<file path="src/rtl/useq_uart_bridge.sv">
// 8N1 UART front end for the useq host FIFO: received bytes are pushed into the
// core FIFO, and bytes popped from the core FIFO are transmitted on uart_tx.
module useq_uart_bridge #(
  parameter int CLKS_PER_BIT = 234
) (
  input  logic       clk,
  input  logic       rst,
  input  logic       uart_rx,
  output logic       uart_tx,
  output logic       write_fifo,
  output logic [7:0] fifo_in,
  input  logic       fifo_full,
  output logic       read_fifo,
  input  logic [7:0] fifo_out,
  input  logic       fifo_empty,
  output logic       tx_busy,
  output logic       rx_overrun,
  output logic       rx_frame_err,
  output logic [1:0] rx_state_dbg,
  output logic [2:0] tx_state_dbg
);

  // Handshake: write_fifo is a one-cycle push, only issued while fifo_full is low,
  // with fifo_in valid in that cycle. read_fifo is a one-cycle pop, only issued
  // while fifo_empty is low; fifo_out is valid the cycle after the pop strobe.

  localparam int CW = $clog2(CLKS_PER_BIT);
  localparam logic [CW-1:0] BIT_LAST = CW'(CLKS_PER_BIT - 1);
  localparam logic [CW-1:0] BIT_HALF = CW'(CLKS_PER_BIT / 2);

  localparam logic [1:0] RX_IDLE  = 2'd0;
  localparam logic [1:0] RX_START = 2'd1;
  localparam logic [1:0] RX_DATA  = 2'd2;
  localparam logic [1:0] RX_STOP  = 2'd3;

  localparam logic [2:0] TX_IDLE  = 3'd0;
  localparam logic [2:0] TX_POP   = 3'd1;
  localparam logic [2:0] TX_LOAD  = 3'd2;
  localparam logic [2:0] TX_START = 3'd3;
  localparam logic [2:0] TX_DATA  = 3'd4;
  localparam logic [2:0] TX_STOP  = 3'd5;

  logic          rx_meta;
  logic          rx_sync;
  logic [1:0]    rx_state;
  logic [CW-1:0] rx_cnt;
  logic [2:0]    rx_bit;
  logic [7:0]    rx_shift;
  logic          hold_valid;
  logic [7:0]    hold_data;

  logic [2:0]    tx_state;
  logic [CW-1:0] tx_cnt;
  logic [2:0]    tx_bit;
  logic [7:0]    tx_shift;

  assign rx_state_dbg = rx_state;
  assign tx_state_dbg = tx_state;
  assign tx_busy      = (tx_state != TX_IDLE);

  // Two-flop synchronizer; resets to the idle (high) line level.
  always_ff @(posedge clk) begin
    if (rst) begin
      rx_meta <= 1'b1;
      rx_sync <= 1'b1;
    end else begin
      rx_meta <= uart_rx;
      rx_sync <= rx_meta;
    end
  end

  always_ff @(posedge clk) begin
    if (rst) begin
      rx_state     <= RX_IDLE;
      rx_cnt       <= '0;
      rx_bit       <= 3'd0;
      rx_shift     <= 8'd0;
      rx_frame_err <= 1'b0;
    end else begin
      case (rx_state)
        RX_IDLE: begin
          if (!rx_sync) begin
            rx_state <= RX_START;
            rx_cnt   <= '0;
          end
        end
        RX_START: begin
          // A start bit that is high again at mid-bit is treated as a glitch.
          if (rx_cnt == BIT_HALF) begin
            rx_cnt   <= '0;
            rx_bit   <= 3'd0;
            rx_state <= rx_sync ? RX_IDLE : RX_DATA;
          end else begin
            rx_cnt <= rx_cnt + 1'b1;
          end
        end
        RX_DATA: begin
          if (rx_cnt == BIT_LAST) begin
            rx_cnt   <= '0;
            rx_shift <= {rx_sync, rx_shift[7:1]};
            if (rx_bit == 3'd7) begin
              rx_state <= RX_STOP;
            end else begin
              rx_bit <= rx_bit + 1'b1;
            end
          end else begin
            rx_cnt <= rx_cnt + 1'b1;
          end
        end
        RX_STOP: begin
          // Leave at the mid-stop sample so the next start edge is not missed.
          if (rx_cnt == BIT_LAST) begin
            rx_cnt   <= '0;
            rx_state <= RX_IDLE;
            if (!rx_sync) begin
              rx_frame_err <= 1'b1;
            end
          end else begin
            rx_cnt <= rx_cnt + 1'b1;
          end
        end
        default: rx_state <= RX_IDLE;
      endcase
    end
  end

  logic rx_good_byte;
  assign rx_good_byte = (rx_state == RX_STOP) && (rx_cnt == BIT_LAST) && rx_sync;

  // One-byte holding register between the receiver and the core FIFO.
  always_ff @(posedge clk) begin
    if (rst) begin
      hold_valid <= 1'b0;
      hold_data  <= 8'd0;
      write_fifo <= 1'b0;
      fifo_in    <= 8'd0;
      rx_overrun <= 1'b0;
    end else begin
      write_fifo <= 1'b0;
      if (hold_valid && !fifo_full) begin
        write_fifo <= 1'b1;
        fifo_in    <= hold_data;
        hold_valid <= 1'b0;
      end
      if (rx_good_byte) begin
        if (hold_valid) begin
          rx_overrun <= 1'b1;
        end else begin
          hold_valid <= 1'b1;
          hold_data  <= rx_shift;
        end
      end
    end
  end

  always_ff @(posedge clk) begin
    if (rst) begin
      tx_state  <= TX_IDLE;
      tx_cnt    <= '0;
      tx_bit    <= 3'd0;
      tx_shift  <= 8'd0;
      uart_tx   <= 1'b1;
      read_fifo <= 1'b0;
    end else begin
      case (tx_state)
        TX_IDLE: begin
          if (read_fifo) begin
            read_fifo <= 1'b0;
            tx_state  <= TX_POP;
          end else begin
            read_fifo <= !fifo_empty;
          end
        end
        TX_POP: begin
          // fifo_out is guaranteed valid in this cycle, so take it here.
          tx_shift <= fifo_out;
          tx_state <= TX_LOAD;
        end
        TX_LOAD: begin
          uart_tx  <= 1'b0;
          tx_cnt   <= '0;
          tx_state <= TX_START;
        end
        TX_START: begin
          if (tx_cnt == BIT_LAST) begin
            tx_cnt   <= '0;
            tx_bit   <= 3'd0;
            uart_tx  <= tx_shift[0];
            tx_shift <= {1'b0, tx_shift[7:1]};
            tx_state <= TX_DATA;
          end else begin
            tx_cnt <= tx_cnt + 1'b1;
          end
        end
        TX_DATA: begin
          if (tx_cnt == BIT_LAST) begin
            tx_cnt <= '0;
            if (tx_bit == 3'd7) begin
              uart_tx  <= 1'b1;
              tx_state <= TX_STOP;
            end else begin
              tx_bit   <= tx_bit + 1'b1;
              uart_tx  <= tx_shift[0];
              tx_shift <= {1'b0, tx_shift[7:1]};
            end
          end else begin
            tx_cnt <= tx_cnt + 1'b1;
          end
        end
        TX_STOP: begin
          // Issue the next pop on the way out so back-to-back frames have one idle cycle.
          if (tx_cnt == BIT_LAST) begin
            tx_cnt    <= '0;
            tx_state  <= TX_IDLE;
            read_fifo <= !fifo_empty;
          end else begin
            tx_cnt <= tx_cnt + 1'b1;
          end
        end
        default: tx_state <= TX_IDLE;
      endcase
    end
  end

endmodule

</file>
<file path="config.mk">
export PLATFORM = asap7
export DESIGN_NAME = useq_uart_bridge
export DESIGN_NICKNAME = d
export VERILOG_FILES = /design/src/rtl/useq_uart_bridge.sv
export SDC_FILE = /design/constraint.sdc
export NUM_CORES = 1
export LEC_CHECK = 0
export ABC_CLOCK_PERIOD_IN_PS = 755
export BUFFER_PORTS_ARGS = -buffer_cell BUFx4_ASAP7_75t_R
export CORE_MARGIN = 0.75
export CORE_UTILIZATION = 60
export CORNER = WC
export DETAILED_ROUTE_END_ITERATION = 10
export PLACE_DENSITY = 0.8
export SKIP_CTS_REPAIR_TIMING = 1
export SLEW_MARGIN = 20
export SYNTH_ARGS = -nofsm -noshare
export SYNTH_HDL_FRONTEND = slang
export SYNTH_SLANG_ARGS = --single-unit
</file>
<file path="constraint.sdc">
# times in ps, capacitances in fF
create_clock -name clk -period 755 [get_ports clk]
set_input_delay 75.5 -clock clk [delete_from_list [all_inputs] [get_ports clk]]
set_output_delay 75.5 -clock clk [all_outputs]
set_load 5 [all_outputs]
</file>
# == Word-level counts from Yosys, hierarchy flattened ==
# Index checks and enable logic that the tools add are counted.
# classes
mux,41
eq_ne,25
n_bitwise,2
n_reduce_logical,27
n_addsub,4
# op_table
op,n
2-to-1 mux 8 bit,7
one-hot mux 8 bit (3 select lines),2
2-to-1 mux 3 bit,10
!= test 2 bit (second input constant),12
one-hot mux 3 bit (6 select lines),1
adder 8 x 1 -> 8 bit (second input constant),2
== test 8 bit (second input constant),2
one-hot mux 8 bit (2 select lines),1
== test 3 bit (second input constant),4
2-to-1 mux 2 bit,6
one-hot mux 3 bit (2 select lines),2
AND reduction 4 bit,3
AND reduction 5 bit,2
2-to-1 mux 1 bit,9
nonzero test 3 bit,3
== test 8 x 7 -> 1 bit (second input constant),1
one-hot mux 2 bit (4 select lines),1
AND reduction 2 bit,4
nonzero test 2 bit,4
adder 3 x 1 -> 3 bit (second input constant),2
== test 3 x 2 -> 1 bit (second input constant),2
AND reduction 3 bit,2
== test 2 bit (second input constant),2
== test 3 x 1 -> 1 bit (second input constant),1
other kinds (10),14
# word_totals
regBits,67
output_inout_bits,19
in_bits,13
wordCells,117

# == Longest topological paths before layout ==
# logic_depth
word_depth,5
mapped_depth,8
depth_no_buf,5

# == Least setup slack after synthesis ==
# Ideal clock, no wire load.
# synth_path
kind,reg2reg
startpoint,register rx_cnt[1]
endpoint,register rx_shift[3]
arrival_time_ps,404.2
path_slack_ps,323.9
synth_period_minus_slack_ps,431.1
stages_incl_launch_ff,8
path_buffers,2
setup_time_ps,26.8
required_time_ps,728.2
cell_sequence,DFFHQNx1 -> INVx2 -> OR4x1 -> OR4x2 -> BUFx6f -> NAND2x1 -> OA211x2 -> BUFx6f
# synth_via
elab_chain_cells,2
# synth_lines
element,line,source
"start, declared",46,logic [CW-1:0] rx_cnt;
"start signal, assigned",94,rx_cnt <= rx_cnt + 1'b1;
"start signal, assigned",107,rx_cnt <= rx_cnt + 1'b1;
"start signal, assigned",119,rx_cnt <= rx_cnt + 1'b1;
== test 8 bit,98,if (rx_cnt == BIT_LAST) begin
AND reduction 2 bit (no line),-,
"end signal, assigned",100,"rx_shift <= {rx_sync, rx_shift[7:1]};"
"end, declared",48,logic [7:0] rx_shift;
# No other way between the ends.
# A chain may end at the register's enable or synchronous reset.

# == Worst setup path in the final report ==
# layout_path
startpoint,"register tx_state[2], in the netlist tx_state_dbg[2]"
endpoint,register tx_shift[6]
# layout_via
elab_chain_cells,3
elab_cells_between_ends,9
classes_between,eq/ne: 6; mux: 1; reduce/logical: 2
# layout_lines
element,line,source
"start, declared",52,logic [2:0] tx_state;
"start signal, assigned",158,tx_state <= TX_IDLE;
"start signal, assigned",169,tx_state <= TX_POP;
"start signal, assigned",177,tx_state <= TX_LOAD;
== test 3 bit (tied with other cells),165,case (tx_state)
!= test 2 bit (no line) / nonzero test 3 bit (equally long branches),-,
AND reduction 4 bit (no line),-,
"end signal, assigned",176,tx_shift <= fifo_out;
"end signal, assigned",189,"tx_shift <= {1'b0, tx_shift[7:1]};"
"end signal, assigned",204,"tx_shift <= {1'b0, tx_shift[7:1]};"
"end, declared",55,logic [7:0] tx_shift;
# Several ways; a longest one is shown, not always the timed one.

==> metrics <==
status completed; Max Fclk 2150 MHz; M2 WL 301 um; area grow syn2layout 7.25%; Residual DRC 0; ys flop type DFFHQNx1; final wirelength around 700 um; Mapped Cells 380; first-pass GRT wire length 1.23 mm; crit path from tx_state_dbg[2]$_SDFFE_PP0P_; sequential area share after synthesis 39.5%; Slew Limit Fails 0; total CTS buffers 9; CP Max Fanout 10; Area contributors post-synth DFFHQNx1 39%, NAND2x1 5.1%, OA211x2 4.9%; core area between 80 and 90 sq um; antenna cells 0; Crit. End Element flop; P_leak 685 nW; DP Area 51.0 sq um; pin count of the biggest net entering global routing 22; reg2reg start tx_state_dbg[2]$_SDFFE_PP0P_; RSZ-0062 raised after global routing false; I/O Buffers 31; Design Power roughly 0.18 mW; post-route insts no fill around 460; asr flop ratio synth 0%; Cell Rows 33; I/O pin count 32; Via density around 6.7; clock latency on the worst-skew pair 99 ps; Fin. Hold Viols 0; fin crit share 61.7%; max incr delay on CP ~140 ps; CP Cell Sequence INVx2 > OR3x1 > AOI22x1 > NOR2x2 > AOI211x1; synth warn 1; clock root cell BUFx2; crit path to tx_shift[6]$_SDFFE_PP0P_; setup TNS 0 ps; critical path's slowest cell DFFHQNx1; relative slew slack approximately two fifths; gp weighted congestion between 0.5 and 0.6; Placed Instances 442; HP Class in2reg; PD cells 3440 nW/um^2; WP data required between 800 and 900 ps; utilization after layout 65.7%; vias in the first global route 2,892; Synth Net Count 393; length of routed M4 wiring approximately 56 um; M3 WL between 300 and 400 um; critical path class reg2reg; Initial Utilization 61.2%; TritonRoute pass-1 iters 3; critical path arrival 539 ps; reg-to-reg setup timing slack 289 ps; Max Used Layer M5; Synth Register Bits 67; Final WS setup about 290 ps; DP Wirelength 526 um; Reg clk slew, reported paths 61 ps; syn_area_per_cell approximately 0.13 sq um; most common cell in the netlist DFFHQNx1; clk buf depth 2; share of cells above drive strength 1 31.6%; leading area contributor after synthesis DFFHQNx1; Reg-to-Reg End tx_shift[6]$_SDFFE_PP0P_; die width 10.6 um; Starting DRT DRC Count 71; Yosys top cell area share roughly two fifths; total track usage 8.43%; post-layout net count 400; GRT Residual Overflow 0; worst-margin pin slew 194 ps; vias post-DR 3,067; Max VDD drop 1.11 mV; die height 10.6 um; Setup WS pre-CTS between 300 and 400 ps; post-layout instance area approximately 53 sq um; Setup Viol. Count Final 0; Max Cap Viol 0; synth cell count leaders 67 x DFFHQNx1, 53 x INVx1, 29 x NAND2x1, 21 x OA211x2, 20 x AND3x1; htree depth 3; Die ar. 112 sq um; clk_skew 9.60 ps; clock sink total 67; clock tree from TritonCTS done; WL per Instance 1.57 um; worst hold slack 10.1 ps; Synth cell types 34; Syn Std Cell Area 49.5 sq um; startpoint types flop; Post-DRT Antenna Nets 0; Period minus WS final 466 ps; Reg2Reg Depth 5
## cell type report
class	count	area, sq um
inverters	57	2.55
well taps	66	1.92
flip-flops and latches	67	19.5
clock inverters	6	1.27
clock buffers	10	0.860
fillers	416	27.7
repair buffers	32	3.24
multi-input cells	220	23.7
## logic make-up after synthesis
kind of cell / Yosys count / share of synthesized area, %
and+or+nand+nor: 124 / 23.3
AOI/OAI and AO/OA: 87 / 21.7
xor gates and xnor gates: 9 / 2.92
DFF: 67 / 39.5
buffers and inverters: 93 / 12.6
## per-layer routing
| layer | vias up | GRT usage [%] |
|---|---|---|
| M4 | 21 | 2.92 |
| M2 | 1634 | 18.8 |
| M3 | 116 | 16.5 |
| M6 | 0 | 0 |
| M5 | 0 | 2.89 |
| M1 | 1296 | - |
| M7 | - | 0 |
## worst max-delay path: cells and delay by family (launching register included)
family,cells,cell delay [ps]
AND/OR/NAND/NOR,2,148
buffers and inverters,1,40
AO/OA/AOI/OAI,2,112
flip-flops,1,139
## state kept, by name (all words and copies together) (netlist names)
signal        count
tx_state_dbg      3
rx_overrun        1
hold_data         8
fifo_in           8
hold_valid        1
rx_bit            3
tx_cnt            8
tx_shift          8
rx_cnt            8
tx_bit            3
uart_tx           1
write_fifo        1
rx_frame_err      1
rx_meta           1
read_fifo         1
rx_shift          8
rx_state_dbg      2
rx_sync           1
## power breakdown
group	internal, mW	leakage [nW]	switching (mW)
Sequential	0.0895	173	0.00460
Clock	0.0185	23.7	0.0343
Combinational	0.0179	489	0.0171
## layout by cell type, fill, tap and decap left out, types with 2 or more instances in the layout
cell type,instances
XNOR2x2,8
NAND2x1,29
OAI22x1,8
AO21x1,15
AOI221x1,3
AND5x1,2
AOI22x1,2
OA211x2,21
OAI21x1,4
AND4x1,10
INVx6,2
AND3x1,20
OA31x2,2
OA21x2,16
DFFHQNx1,67
OR3x1,14
AND2x2,16
BUFx2,10
OR4x1,16
NOR2x1,8
AOI21x1,6
INVx2,4
AOI211x1,8
OR2x2,5
BUFx4,31
INVx1,53
CKINVDCx5p33,3
## worst min path at each step
stage	from	slack, ps	cells after the start	endpoint
after global routing	fifo_empty	2	3	read_fifo$_SDFFE_PP0P_
after global placement	rx_meta$_SDFF_PP1_	68	1	rx_sync$_SDFF_PP1_
final	fifo_empty	10	3	read_fifo$_SDFFE_PP0P_
after CTS	fifo_empty	7	3	read_fifo$_SDFFE_PP0P_
after floorplan	rx_meta$_SDFF_PP1_	67	1	rx_sync$_SDFF_PP1_
after detailed placement	rx_meta$_SDFF_PP1_	68	1	rx_sync$_SDFF_PP1_
Power figures use the tool's default switching activity.
